<file path="src/rtl/audio_pkg.sv">
//------------------------------------------------------------------------------
// Module   : audio_pkg
// Purpose  : Shared constants and helpers for the time-slotted audio mixer.
// Revision : 1.0 - initial release
//------------------------------------------------------------------------------
`default_nettype none

package audio_pkg;

  localparam int ACC_W = 10;
  localparam int OUT_W = 9;

  localparam logic [1:0] SRC_A    = 2'd0;
  localparam logic [1:0] SRC_B    = 2'd1;
  localparam logic [1:0] SRC_C    = 2'd2;
  localparam logic [1:0] SRC_BEEP = 2'd3;

  localparam int CFG_L   = 3;
  localparam int CFG_R   = 2;
  localparam int CFG_ATT = 0;

  typedef logic [3:0] cfg_t;

  // Index 3 (beeper) is the most significant nibble.
  localparam logic [3:0][3:0] CFG_DEFAULT = {4'b1100, 4'b0100, 4'b1100, 4'b1000};

  localparam logic [7:0] BEEP_LVL_0  = 8'd0;
  localparam logic [7:0] BEEP_LVL_16 = 8'd16;
  localparam logic [7:0] BEEP_LVL_32 = 8'd32;
  localparam logic [7:0] BEEP_LVL_48 = 8'd48;

  function automatic logic [7:0] beep_level(input logic ear, input logic mic);
    case ({ear, mic})
      2'b01:   return BEEP_LVL_16;
      2'b10:   return BEEP_LVL_32;
      2'b11:   return BEEP_LVL_48;
      default: return BEEP_LVL_0;
    endcase
  endfunction

  function automatic logic [ACC_W-1:0] src_term(input logic [7:0] level,
                                                 input logic [1:0] att);
    return {2'b00, level >> att};
  endfunction

  function automatic logic [OUT_W-1:0] saturate(input logic [ACC_W-1:0] acc,
                                                 input logic mute);
    if (mute)
      return '0;
    if (acc > ACC_W'(511))
      return '1;
    return acc[OUT_W-1:0];
  endfunction

endpackage

`default_nettype wire

</file>
<file path="src/rtl/audio_tick_gen.sv">
//------------------------------------------------------------------------------
// Module   : audio_tick_gen
// Purpose  : Sample-rate divider; tick is high on the last count of each frame.
// Revision : 1.0 - initial release
//------------------------------------------------------------------------------
`default_nettype none

module audio_tick_gen #(
  parameter int SAMPLE_DIV = 64
) (
  input  logic clk,
  input  logic rst_n,
  output logic tick
);

  localparam int CNT_W = (SAMPLE_DIV > 1) ? $clog2(SAMPLE_DIV) : 1;
  localparam logic [CNT_W-1:0] C_LAST = CNT_W'(SAMPLE_DIV - 1);

  logic [CNT_W-1:0] div_cnt_q;
  logic [CNT_W-1:0] div_cnt_d;

  always_comb begin
    div_cnt_d = div_cnt_q + CNT_W'(1);
    if (div_cnt_q == C_LAST)
      div_cnt_d = '0;
  end

  always_ff @(posedge clk or negedge rst_n) begin
    if (!rst_n)
      div_cnt_q <= '0;
    else
      div_cnt_q <= div_cnt_d;
  end

  assign tick = (div_cnt_q == C_LAST);

endmodule

`default_nettype wire

</file>
<file path="src/rtl/audio_mix_scheduler.sv">
//------------------------------------------------------------------------------
// Module   : audio_mix_scheduler
// Purpose  : Four-slot shared-adder mixer of AY channels and beeper into L/R.
// Revision : 1.0 - initial release
//------------------------------------------------------------------------------
`default_nettype none

module audio_mix_scheduler
  import audio_pkg::*;
#(
  parameter int SAMPLE_DIV = 64
) (
  input  logic             clk,
  input  logic             rst_n,
  input  logic             ear,
  input  logic             mic,
  input  logic [7:0]       ay_cha,
  input  logic [7:0]       ay_chb,
  input  logic [7:0]       ay_chc,
  input  logic             mute,
  input  logic             cfg_we,
  input  logic [1:0]       cfg_addr,
  input  logic [3:0]       cfg_data,
  output logic [OUT_W-1:0] audio_l,
  output logic [OUT_W-1:0] audio_r,
  output logic             audio_valid
);

  localparam logic [1:0] ST_IDLE = 2'd0;
  localparam logic [1:0] ST_ACC  = 2'd1;
  localparam logic [1:0] ST_SAT  = 2'd2;

  logic tick;

  audio_tick_gen #(
    .SAMPLE_DIV (SAMPLE_DIV)
  ) u_tick_gen (
    .clk   (clk),
    .rst_n (rst_n),
    .tick  (tick)
  );

  logic [1:0]       state_q,    state_d;
  logic [1:0]       slot_q,     slot_d;
  logic [3:0][3:0]  cfg_q,      cfg_d;
  logic [3:0][3:0]  snap_cfg_q, snap_cfg_d;
  logic [3:0][7:0]  snap_lvl_q, snap_lvl_d;
  logic             snap_mute_q, snap_mute_d;
  logic [ACC_W-1:0] acc_l_q,    acc_l_d;
  logic [ACC_W-1:0] acc_r_q,    acc_r_d;
  logic [OUT_W-1:0] audio_l_q,  audio_l_d;
  logic [OUT_W-1:0] audio_r_q,  audio_r_d;
  logic             valid_q,    valid_d;
  logic [ACC_W-1:0] term;
  cfg_t             slot_cfg;

  always_comb begin
    state_d     = state_q;
    slot_d      = slot_q;
    cfg_d       = cfg_q;
    snap_cfg_d  = snap_cfg_q;
    snap_lvl_d  = snap_lvl_q;
    snap_mute_d = snap_mute_q;
    acc_l_d     = acc_l_q;
    acc_r_d     = acc_r_q;
    audio_l_d   = audio_l_q;
    audio_r_d   = audio_r_q;
    valid_d     = 1'b0;
    slot_cfg    = snap_cfg_q[slot_q];
    term        = src_term(snap_lvl_q[slot_q], slot_cfg[CFG_ATT +: 2]);

    // The snapshot below reads cfg_q, so a same-edge write lands next frame.
    if (cfg_we)
      cfg_d[cfg_addr] = cfg_data;

    case (state_q)
      ST_IDLE: begin
        if (tick) begin
          snap_lvl_d[SRC_A]    = ay_cha;
          snap_lvl_d[SRC_B]    = ay_chb;
          snap_lvl_d[SRC_C]    = ay_chc;
          snap_lvl_d[SRC_BEEP] = beep_level(ear, mic);
          snap_cfg_d           = cfg_q;
          snap_mute_d          = mute;
          acc_l_d              = '0;
          acc_r_d              = '0;
          slot_d               = 2'd0;
          state_d              = ST_ACC;
        end
      end
      ST_ACC: begin
        if (slot_cfg[CFG_L])
          acc_l_d = acc_l_q + term;
        if (slot_cfg[CFG_R])
          acc_r_d = acc_r_q + term;
        slot_d = slot_q + 2'd1;
        if (slot_q == 2'd3)
          state_d = ST_SAT;
      end
      ST_SAT: begin
        audio_l_d = saturate(acc_l_q, snap_mute_q);
        audio_r_d = saturate(acc_r_q, snap_mute_q);
        valid_d   = 1'b1;
        state_d   = ST_IDLE;
      end
      default: state_d = ST_IDLE;
    endcase
  end

  always_ff @(posedge clk or negedge rst_n) begin
    if (!rst_n) begin
      state_q     <= ST_IDLE;
      slot_q      <= 2'd0;
      cfg_q       <= CFG_DEFAULT;
      snap_cfg_q  <= CFG_DEFAULT;
      snap_lvl_q  <= '0;
      snap_mute_q <= 1'b0;
      acc_l_q     <= '0;
      acc_r_q     <= '0;
      audio_l_q   <= '0;
      audio_r_q   <= '0;
      valid_q     <= 1'b0;
    end else begin
      state_q     <= state_d;
      slot_q      <= slot_d;
      cfg_q       <= cfg_d;
      snap_cfg_q  <= snap_cfg_d;
      snap_lvl_q  <= snap_lvl_d;
      snap_mute_q <= snap_mute_d;
      acc_l_q     <= acc_l_d;
      acc_r_q     <= acc_r_d;
      audio_l_q   <= audio_l_d;
      audio_r_q   <= audio_r_d;
      valid_q     <= valid_d;
    end
  end

  assign audio_l     = audio_l_q;
  assign audio_r     = audio_r_q;
  assign audio_valid = valid_q;

endmodule

`default_nettype wire
</file>
<file path="config.mk">
export PLATFORM = asap7
export DESIGN_NAME = audio_mix_scheduler
export DESIGN_NICKNAME = d
export VERILOG_FILES = /design/src/rtl/audio_pkg.sv /design/src/rtl/audio_tick_gen.sv /design/src/rtl/audio_mix_scheduler.sv
export SDC_FILE = /design/constraint.sdc
export NUM_CORES = 1
export LEC_CHECK = 0
export ABC_AREA = 1
export BUFFER_PORTS_ARGS = -buffer_cell BUFx2_ASAP7_75t_R
export CORE_AREA = 1 1 15.5 15.7
export CORNER = BC
export DETAILED_ROUTE_END_ITERATION = 7
export DIE_AREA = 0 0 16.5 16.7
export PLACE_DENSITY = 0.62
export SLEW_MARGIN = 20
export SYNTH_ARGS = -nofsm -noshare
export SYNTH_HDL_FRONTEND = slang
export SYNTH_HIERARCHICAL = 1
export SYNTH_MINIMUM_KEEP_SIZE = 0
export SYNTH_SLANG_ARGS = --single-unit
export TNS_END_PERCENT = 20
</file>
<file path="constraint.sdc">
# times in ps, capacitances in fF
create_clock -name clk -period 700 [get_ports clk]
set_clock_uncertainty 20 [all_clocks]
set_input_delay 105 -clock clk [delete_from_list [all_inputs] [get_ports clk]]
set_output_delay 105 -clock clk [all_outputs]
set_load 0.5 [all_outputs]
</file>
==> results.toml, run 1 <==
[clock_network]
tritoncts_num_sinks = 108
cts_post_setup_buffers_inserted = 0
clk_path_buf_depth = 2
cts_resized = 0
tritoncts = "built"
cts.clk_slew.worst_paths_ps = 26
clk_root_buffer_cell = "BUFx4_ASAP7_75t_R"
h-tree-depth = 3
cts.hold.buffers_added = 0
clk_latency_ps = 54
numCtsBuffers = 9

[synth]
synth.ff_latch_count = 108
yosys.cell_types.count = 37
ys_seq_area_frac = 0.422
synth-warning-count = 33
postSynthAreaPerCell_um2 = 0.139
netlist_area_um2 = 97.0
postSynthCellCount = 700

[power_and_ir_drop]
power.density_mw_per_mm2 = 2880
p_sw_frac = 0.371
internal-power_mw = 0.196
peakVddDrop_mv = 1.12
p_leak_nw = 53.7
sequential_group_share_of_total_power = 0.476
power.combinational.fraction = 0.086
pwr-share-clk = 0.438
total_switching_power_mw = 0.116

[min_path]
hold_path.class = "register to register"

[die]
core_region_area_um2 = 211
placementRows = 54
floorplan.die_area_um2 = 276
initial_utilization = 0.460
floorplan.die.width_um = 16.5
die_y_um = 16.7
ports_placed_on_the_boundary = 55

[placement]
gp_congestion = 0.576
pre_cts_slack_ps = 252
post_dp_cell_area_um2 = 106
portBuffers = 54
post_dp_hpwl_mm = 1.33

[timing]
min_period_over_period = 0.643
worstMarginPinSlew_ps = 248
hold-worst-slack_ps = 19.6
grt_setup_unrepaired = "false"
count_of_final_hold_check_violations = 0
finalWorstPathRequiredPeriod_ps = 450
slew_headroom = 0.224
max_freq_mhz = 2220
finalMaxSlewViolations = 0
setup_tns_final_ps = 0
post-route-worst-setup-slack_ps = 250
setup_viol = 0

[grt]
grt_pass1_wl_mm = 2.86
grt_max_degree = 64
grt_util_all_layers = 0.0795
first_global_vias = 5877
grt_overflow = 0

[job]
drv.max_cap_violation_count = 0

[outcome]
status = "complete, no violations"

[cells_and_area]
post-route-cell-area_um2 = 109
drive_above_1_share = 0.168
area_growth_syn_to_layout_pct = 11.9
antenna-diode-count = 0
final_nets = 882

[routing]
detailedRoute.firstIterationViolations = 81
post-route-drc-count = 0
drtPass1Iterations = 4
routed_wire_length_per_instance_um = 1.76
total_wirelength_of_the_detailed_routed_design_mm = 1.69
post_drt_via_cell_ratio = 6.36
detailroute.via_count = 6091
route.antenna.remaining_nets = 0

[critical_path]
timing.critical_path.from_type = "register"
timing.critical_path.fanout_max = 18
critPathCaptureType = "register"
timing.critical_path.arrival_ps = 469
critPathRequiredTime_ps = 719
worst-setup-path-type = "register to register"
[routing by layer]
metal	routed length, µm	track usage	up-vias
M7	0	0	-
M5	28	0.0161	0
M3	870	0.164	219
M1	-	-	2413
M2	685	0.188	3427
M4	101	0.0203	32
M6	0	0	0
[worst max-delay path, stage by stage, from the launching register on]
cell and delay (ps):
DFFASRHQNx1_ASAP7_75t_R 117, NOR2x2_ASAP7_75t_R 47, AOI22x1_ASAP7_75t_R 27, NAND2x2_ASAP7_75t_R 29, INVx5_ASAP7_75t_R 24, NAND3x1_ASAP7_75t_R 18
AND2x2_ASAP7_75t_R 24, FAx1_ASAP7_75t_R 25, NOR3x1_ASAP7_75t_R 24, OAI21x1_ASAP7_75t_R 19, OAI21x1_ASAP7_75t_R 15, NAND3x1_ASAP7_75t_R 17
OAI21x1_ASAP7_75t_R 14, NOR2x2_ASAP7_75t_R 10
[area by class of cell]
class | instances | area (µm²)
clock buffers | 9 | 0.919
clock inverters | 7 | 1.88
fillers | 1111 | 102
inverters | 93 | 4.21
multi-input cells | 468 | 48.6
flip-flops and latches | 108 | 40.9
well taps | 108 | 3.15
tie cells | 108 | 4.72
repair buffers | 56 | 4.17
[path summary, 6_finish.rpt]
| path | start | end | slack (ps) | cells after the start |
|---|---|---|---|---|
| max | slot_q[1] | acc_r_q[9] | 250 | 13 |
| min | u_tick_gen/div_cnt_q[0] | u_tick_gen/div_cnt_q[0] | 20 | 0 |
| max reg2reg | slot_q[1] | acc_r_q[9] | 250 | 13 |
| min reg2reg | u_tick_gen/div_cnt_q[0] | u_tick_gen/div_cnt_q[0] | 20 | 0 |
| max in group asynchronous | rst_n | cfg_q[6] | 486 | 2 |
| min in group asynchronous | rst_n | audio_l[3] | 47 | 1 |
[layout by cell type (no fill, tap or decap), types with 2 or more instances in the layout]
master                      n
TIEHIx1_ASAP7_75t_R       108
XOR2x2_ASAP7_75t_R          9
AND4x1_ASAP7_75t_R          2
FAx1_ASAP7_75t_R            2
OAI21x1_ASAP7_75t_R        50
AND3x1_ASAP7_75t_R         11
DFFASRHQNx1_ASAP7_75t_R   108
INVx1_ASAP7_75t_R          89
INVx5_ASAP7_75t_R           2
AOI21x1_ASAP7_75t_R        39
BUFx2_ASAP7_75t_R          54
NAND2x2_ASAP7_75t_R         6
AO22x1_ASAP7_75t_R         25
NOR2x1_ASAP7_75t_R        101
INVx4_ASAP7_75t_R           2
OAI22x1_ASAP7_75t_R         7
AO21x1_ASAP7_75t_R         70
AND2x2_ASAP7_75t_R         25
NOR3x1_ASAP7_75t_R          2
OR2x2_ASAP7_75t_R           4
CKINVDCx5p33_ASAP7_75t_R    2
NAND3x1_ASAP7_75t_R         9
AND2x4_ASAP7_75t_R          2
XOR2x1_ASAP7_75t_R          3
OA21x2_ASAP7_75t_R          8
CKINVDCx6p67_ASAP7_75t_R    2
NOR2x2_ASAP7_75t_R         10
NAND2x1_ASAP7_75t_R        78
BUFx4_ASAP7_75t_R           9
[sequential cells by signal, indices dropped and copies added (netlist names), 2 cells and up]
signal	flops
acc_l_q	10
slot_q	2
audio_l	9
snap_lvl_q	26
audio_r	9
acc_r_q	10
state_q	2
snap_cfg_q	16
u_tick_gen/div_cnt_q	6
cfg_q	16
[Yosys cell counts]
library cell | number | area share
INVx4_ASAP7_75t_R | 1 | 0.00090
TIEHIx1_ASAP7_75t_R | 2 | 0.00090
OAI21x1_ASAP7_75t_R | 50 | 0.060
AOI22x1_ASAP7_75t_R | 1 | 0.0015
AO21x1_ASAP7_75t_R | 70 | 0.063
BUFx3_ASAP7_75t_R | 2 | 0.0018
BUFx4f_ASAP7_75t_R | 1 | 0.0012
INVx1_ASAP7_75t_R | 89 | 0.040
BUFx6f_ASAP7_75t_R | 3 | 0.0045
AND4x1_ASAP7_75t_R | 2 | 0.0021
NOR2x1_ASAP7_75t_R | 101 | 0.091
AO32x1_ASAP7_75t_R | 1 | 0.0012
OR2x2_ASAP7_75t_R | 4 | 0.0036
DFFASRHQNx1_ASAP7_75t_R | 108 | 0.42
AOI21x1_ASAP7_75t_R | 39 | 0.047
AND2x2_ASAP7_75t_R | 25 | 0.023
BUFx2_ASAP7_75t_R | 18 | 0.014
NOR3x1_ASAP7_75t_R | 2 | 0.0033
OA21x2_ASAP7_75t_R | 8 | 0.0084
XNOR2x2_ASAP7_75t_R | 1 | 0.0017
AO22x1_ASAP7_75t_R | 25 | 0.034
INVx2_ASAP7_75t_R | 1 | 0.00060
NOR2x2_ASAP7_75t_R | 10 | 0.015
NAND3x1_ASAP7_75t_R | 9 | 0.015
XOR2x2_ASAP7_75t_R | 9 | 0.015
BUFx12f_ASAP7_75t_R | 4 | 0.011
NAND2x2_ASAP7_75t_R | 6 | 0.0090
AND3x1_ASAP7_75t_R | 12 | 0.011
INVx5_ASAP7_75t_R | 1 | 0.0011
OAI22x1_ASAP7_75t_R | 7 | 0.011
NAND2x1_ASAP7_75t_R | 78 | 0.070
AND2x4_ASAP7_75t_R | 2 | 0.0030
XOR2x1_ASAP7_75t_R | 3 | 0.0054
NAND3x2_ASAP7_75t_R | 1 | 0.0030
FAx1_ASAP7_75t_R | 2 | 0.0042
INVx3_ASAP7_75t_R | 1 | 0.00075
BUFx5_ASAP7_75t_R | 1 | 0.0012
[power by group through the flow]
stage / sequential, mW / clock [mW] / combinational, mW
3_3_place_gp: 0.153 / 0 / 0.0263
4_1_cts: 0.149 / 0.139 / 0.0267
6_report: 0.149 / 0.137 / 0.0268
3_5_place_dp: 0.153 / 0 / 0.0266
2_1_floorplan: 0.152 / 0 / 0.0160
5_1_grt: 0.149 / 0.146 / 0.0287
[logic make-up (layout without fill, tap and decap cells)]
group           count (synthesis)  after routing  share of synthesized area
compound gates                201            201                      0.226
xor+xnor                       13             13                     0.0219
fa+ha+maj                       2              2                    0.00421
buf+inv                       122            165                     0.0765
flops                         108            108                      0.422
other cells                     2            108                   0.000902
simple gates                  252            252                      0.249
[stage by stage]
stage                     total power, mW  utilization  std cells
final                               0.312        0.515        957
after global routing                0.323        0.515        957
after CTS                           0.314        0.515        957
after detailed placement            0.180        0.501        941
after global placement              0.179        0.501        941
after floorplan                     0.168            -        806
Note: power is estimated with default switching activity, not from simulation.
==> inputs of run 2 (changes only) <==
ABC_AREA = 0   (was 1)
clock period = 440 ps   (was 700 ps; I/O delays follow)
==> run 2 against run 1 <==
  * Utilization rose by 0.53 points
  * Die area did not move
  * Final cell count rose by 0.21%
  * Combinational power rose by 62%
  * Fmax rose by 9.5%
  * Critical path depth rose by 1
  * Non-clock buffer count rose by 14
  * Flip-flop and latch count did not move
  * Setup slack got worse by 220 ps
  * Clock-buffer cell count did not move
  * First-iteration DRC count rose by 130%
==> results.toml, run 2 <==
[clock_network]
cts_resized = 0
clk_latency_ps = 53
clk_root_buffer_cell = "BUFx4_ASAP7_75t_R"
cts.clk_slew.worst_paths_ps = 27
numCtsBuffers = 9
h-tree-depth = 3
tritoncts = "built"
clk_path_buf_depth = 2
tritoncts_num_sinks = 108

[timing]
post-route-worst-setup-slack_ps = 28.9
finalMaxSlewViolations = 0
slew_headroom = 0.435
setup_viol = 0
worstMarginPinSlew_ps = 181
count_of_final_hold_check_violations = 0
setup_tns_final_ps = 0
min_period_over_period = 0.934
grt_setup_unrepaired = "false"
finalWorstPathRequiredPeriod_ps = 411
max_freq_mhz = 2430

[routing]
post-route-drc-count = 0
detailroute.via_count = 6804
drtPass1Iterations = 4
post_drt_via_cell_ratio = 7.09
total_wirelength_of_the_detailed_routed_design_mm = 1.87
routed_wire_length_per_instance_um = 1.95
detailedRoute.firstIterationViolations = 187
route.antenna.remaining_nets = 0

[cells_and_area]
antenna-diode-count = 0
most-common-layout-cells = "DFFASRHQNx1_ASAP7_75t_R, TIEHIx1_ASAP7_75t_R, AO21x1_ASAP7_75t_R, INVx1_ASAP7_75t_R, BUFx2_ASAP7_75t_R"
reg_with_most_ffs = "snap_lvl_q"
drive_above_1_share = 0.293
fillerInstances = 1104
largest_reg_flops = 26
post-route-cell-area_um2 = 110
reg_top3 = "snap_lvl_q (26), cfg_q (16), snap_cfg_q (16)"
final_nets = 884
area_growth_syn_to_layout_pct = 12.6

[critical_path]
critPathRequiredTime_ps = 459
worst-setup-path-type = "register to register"
timing.critical_path.arrival_ps = 430
timing.critical_path.from_type = "register"
critPathCaptureType = "register"
timing.critical_path.fanout_max = 39

[synth]
post_synth_most_frequent_cells = "DFFASRHQNx1_ASAP7_75t_R, AO21x1_ASAP7_75t_R, INVx1_ASAP7_75t_R, NAND2x1_ASAP7_75t_R, AND2x2_ASAP7_75t_R"
synth.ff_latch_count = 108
yosys_most_used_dff = "DFFASRHQNx1_ASAP7_75t_R"
netlist.top_cell.by_area = "DFFASRHQNx1_ASAP7_75t_R"
synth_most_common_cell = "DFFASRHQNx1_ASAP7_75t_R"
async_flop_share = 1.00
yosys.cell_types.count = 42
synth-warning-count = 33
synth_top_area_frac = 0.420
ys_seq_area_frac = 0.420
postSynthCellCount = 695
postSynthAreaPerCell_um2 = 0.140
netlist_area_um2 = 97.4
post_synth_main_area_contributors = "DFFASRHQNx1_ASAP7_75t_R, AO21x1_ASAP7_75t_R, NAND2x1_ASAP7_75t_R"

[job]
drv.max_cap_violation_count = 0

[die]
die_y_um = 16.7
core_region_area_um2 = 211
floorplan.die.width_um = 16.5
ports_placed_on_the_boundary = 55
initial_utilization = 0.462
floorplan.die_area_um2 = 276
placementRows = 54

[power_and_ir_drop]
p_leak_nw = 61.6
peakVddDrop_mv = 1.83
power.density_mw_per_mm2 = 4460
report.power.total_mw = 0.490

[placement]
gp_congestion = 0.578
post_dp_hpwl_mm = 1.43
portBuffers = 54
pre_cts_slack_ps = 35.5
post_dp_cell_area_um2 = 107

[grt]
first_global_vias = 6443
grt_util_all_layers = 0.0839
grt_pass1_wl_mm = 3.07
grt_max_degree = 47
grt_overflow = 0

[min_path]
hold_path.class = "primary input to register"

[outcome]
status = "complete, no violations"
==> run 2: power by group <==
| group | switching, mW | internal [mW] |
|---|---|---|
| Combinational | 0.0258 | 0.0177 |
| Sequential | 0.00777 | 0.229 |
| Clock | 0.144 | 0.0652 |
| Total | 0.178 | 0.312 |
==> run 2: worst paths after layout <==
kind / from / end / slack [ps] / cells after the start
worst max-delay path: slot_q[0] / acc_l_q[9] / 29 / 14
worst min-delay path: ay_cha[4] / snap_lvl_q[4] / 3 / 2
worst max register to register: slot_q[0] / acc_l_q[9] / 29 / 14
worst min register to register: cfg_q[13] / snap_cfg_q[13] / 18 / 1
max in group asynchronous: rst_n / snap_lvl_q[22] / 294 / 2
min in group asynchronous: rst_n / audio_l[2] / 15 / 1
==> run 2: critical path, cell delays in order, from the launching register on <==
cell	delay, ps
DFFASRHQNx1_ASAP7_75t_R	59
BUFx6f_ASAP7_75t_R	32
AND2x2_ASAP7_75t_R	24
AO211x2_ASAP7_75t_R	26
AND2x2_ASAP7_75t_R	29
AND3x1_ASAP7_75t_R	17
AOI21x1_ASAP7_75t_R	9
INVx1_ASAP7_75t_R	15
FAx1_ASAP7_75t_R	26
INVx1_ASAP7_75t_R	12
MAJx2_ASAP7_75t_R	24
AO221x1_ASAP7_75t_R	33
OA211x2_ASAP7_75t_R	35
OR3x1_ASAP7_75t_R	23
AOI21x1_ASAP7_75t_R	8
==> run 2: logic make-up (layout without fill, tap and decap cells) <==
logic type	count (synthesis)	after routing	share of synthesized area
AO/OA/AOI/OAI	243	243	0.288
AND/OR/NAND/NOR	217	217	0.199
buffers and inverters	110	160	0.0665
flip-flops	108	108	0.420
XOR/XNOR	10	10	0.0168
adder cells (fa/ha/maj)	5	5	0.00823
other	2	108	0.000898
==> run 2: per-stage QoR <==
stage,instances,utilization,hold WS [ps]
6_report,959,0.520,2.75
5_1_grt,959,0.520,0.377
4_1_cts,956,0.519,1.18
2_1_floorplan,801,-,17.5
3_3_place_gp,940,0.508,20.6
3_5_place_dp,940,0.508,20.3
==> run 2: cell type report <==
cell class	count	area, µm²	share of cell area
multi-input combinational	475	49.9	0.455
sequential	108	40.9	0.373
timing repair buffer	70	5.41	0.0493
tie	108	4.72	0.0431
inverter	74	3.30	0.0300
tap	108	3.15	0.0287
clock inverter	7	1.37	0.0125
clock buffer	9	0.919	0.00837
==> run 2: routing by layer <==
metal  up-vias  track usage  routed length [µm]
M3         304        0.176                 981
M4          38       0.0185                 132
M2        3858        0.193                 716
M1        2604            -                   -
M7           -            0                   0
M5           0       0.0211                  39
M6           0            0                   0
==> run 2: what timing repair did <==
action,CTS,global route
endpoints found under the hold margin,0,3
setup endpoints to repair,0,0
setup buffers,0,0
hold buffers,0,3
==> inputs of run 3 (changes only) <==
MAX_ROUTING_LAYER = M5   (was not set)
clock period = 470 ps   (was 440 ps; I/O delays follow)
==> run 3 against run 2 <==
  * Cell area fell by 0.35%
  * Critical path depth did not move
  * Critical path type unchanged
  * First-iteration DRC count fell by 2.7%
  * Via count is 0.91% lower
  * Sequential share of layout area increased by 0.13 points
  * Non-clock buffer count is 8 lower
  * Setup slack better by 23 ps
  * Combinational power decreased by 8.0%
  * Fmax down 1.6%
==> results.toml, run 3 (synthesis gave the netlist of run 2 again) <==
[critical_path]
critPathCaptureType = "register"
crit_path_max_incr_delay_ps = 60
critPathRequiredTime_ps = 490
worst-setup-path-type = "register to register"
cp-startpoint = "slot_q[0]"
timing.critical_path.arrival_ps = 438
crit_slowest_cell = "DFFASRHQNx1_ASAP7_75t_R"
r2r_start = "slot_q[0]"
timing.critical_path.fanout_max = 27
worstPathCellList = "BUFx3, NAND2x1, OA211x2, OR4x1, AND2x2, AOI21x1, INVx1, FAx1, INVx1, MAJx2, AO221x1, OA211x2, OR3x1, AOI21x1"
timing.critical_path.from_type = "register"

[job]
drv.max_cap_violation_count = 0

[routing]
detailedRoute.firstIterationViolations = 182
route.antenna.remaining_nets = 0
wl_m4_um = 122
post_drt_via_cell_ratio = 7.09
m2_length_um = 742
post-route-drc-count = 0
drtPass1Iterations = 4
routed_wire_length_per_instance_um = 1.93
detailroute.via_count = 6742
total_wirelength_of_the_detailed_routed_design_mm = 1.84
route.m3.wl_um = 933

[die]
floorplan.die_area_um2 = 276
floorplan.die.width_um = 16.5
core_region_area_um2 = 211
ports_placed_on_the_boundary = 55
die_y_um = 16.7
placementRows = 54
initial_utilization = 0.462

[cells_and_area]
final_nets = 876
area_growth_syn_to_layout_pct = 12.2
layout.area.seq_um2 = 40.9
reg_top3 = "snap_lvl_q (26), cfg_q (16), snap_cfg_q (16)"
largest_reg_flops = 26
antenna-diode-count = 0
multi_input_combinational_cell_area_um2 = 49.9
drive_above_1_share = 0.286
fillerInstances = 1153
reg_with_most_ffs = "snap_lvl_q"
most-common-layout-cells = "DFFASRHQNx1_ASAP7_75t_R, TIEHIx1_ASAP7_75t_R, AO21x1_ASAP7_75t_R, INVx1_ASAP7_75t_R, NAND2x1_ASAP7_75t_R"

[grt]
grt_overflow = 0
first_global_vias = 6137
grt_util_all_layers = 0.108
grt_pass1_wl_mm = 3.01
grt_max_degree = 45

[clock_network]
numCtsBuffers = 9
tritoncts_num_sinks = 108
tritoncts = "built"
clk_path_buf_depth = 2
h-tree-depth = 3
cts.clk_slew.worst_paths_ps = 26
cts_resized = 0
cts_post_setup_buffers_inserted = 0
clk_latency_ps = 53
cts.hold.buffers_added = 0
clk_root_buffer_cell = "BUFx4_ASAP7_75t_R"

[timing]
max_freq_mhz = 2390
setup_tns_final_ps = 0
post-route-worst-setup-slack_ps = 52.1
finalMaxSlewViolations = 0
slew_headroom = 0.466
setup_viol = 0
count_of_final_hold_check_violations = 0
min_period_over_period = 0.889
grt_setup_unrepaired = "false"
worstMarginPinSlew_ps = 171
finalWorstPathRequiredPeriod_ps = 418

[placement]
gp_congestion = 0.651
portBuffers = 54
post_dp_hpwl_mm = 1.40
pre_cts_slack_ps = 55.9

[power_and_ir_drop]
peakVddDrop_mv = 1.89
p_leak_nw = 60.9
power.density_mw_per_mm2 = 4270

[min_path]
hold_path.class = "primary input to register"
min_from = "ay_cha[0]"

[outcome]
status = "complete, no violations"
==> run 3: cell count changes in the layout (fill, tap and decap cells not counted) <==
| cell | previous run | this run |
|---|---|---|
| INVx3_ASAP7_75t_R | 3 | 2 |
| BUFx8_ASAP7_75t_R | 0 | 1 |
| BUFx2_ASAP7_75t_R | 57 | 54 |
| BUFx6f_ASAP7_75t_R | 2 | 1 |
| CKINVDCx6p67_ASAP7_75t_R | 1 | 2 |
| INVx5_ASAP7_75t_R | 3 | 1 |
| INVx4_ASAP7_75t_R | 0 | 1 |
| BUFx3_ASAP7_75t_R | 11 | 7 |
==> run 3: power by group <==
group	switching, mW	leakage (nW)	total [mW]	internal [mW]
clock	0.135	1.45	0.204	0.0697
sequential	0.00745	11.1	0.222	0.215
combinational	0.0238	48.4	0.0400	0.0161
total	0.166	60.9	0.466	0.300
==> run 3: path summary, 6_finish.rpt <==
path | endpoint | slack [ps] | depth (start not counted)
max | acc_l_q[9] | 52 | 14
min | snap_lvl_q[0] | 7 | 2
max reg2reg | acc_l_q[9] | 52 | 14
min reg2reg | snap_cfg_q[9] | 21 | 1
max in group asynchronous | snap_lvl_q[2] | 313 | 2
min in group asynchronous | audio_l[2] | 18 | 1
==> run 3: critical path: cells and delay by family (launching register included) <==
kind | cells | cell delay, ps
AO/OA/AOI/OAI | 5 | 111
adder cells (fa/ha/maj) | 2 | 50
buffers and inverters | 3 | 65
flip-flops | 1 | 60
AND/OR/NAND/NOR | 4 | 96
==> run 3: per-layer routing <==
layer,up-vias,part of all wire,GRT usage
M1,2586,-,-
M7,-,0,-
M3,294,0.51,0.169
M2,3820,0.40,0.200
M5,0,0.021,0.0205
M6,0,0,-
M4,42,0.066,0.0162
==> run 3: stage by stage <==
step	util	area, µm²	hold WS, ps	total power, mW	std cells
6_report	0.518	109	6.72	0.466	951
5_1_grt	0.518	109	4.38	0.483	951
4_1_cts	0.518	109	5.93	0.470	951
3_5_place_dp	0.506	107	19.8	0.269	935
3_3_place_gp	0.506	107	20.5	0.268	935
2_1_floorplan	-	102	17.5	0.252	801
==> run 3: final cells by class <==
cell class | instances | share of cell area
Clock inverter | 6 | 0.0140
Inverter | 74 | 0.0301
Sequential cell | 108 | 0.375
Clock buffer | 10 | 0.0100
Tap cell | 108 | 0.0288
Tie cell | 108 | 0.0432
Multi-Input combinational cell | 475 | 0.456
Timing Repair Buffer | 62 | 0.0430
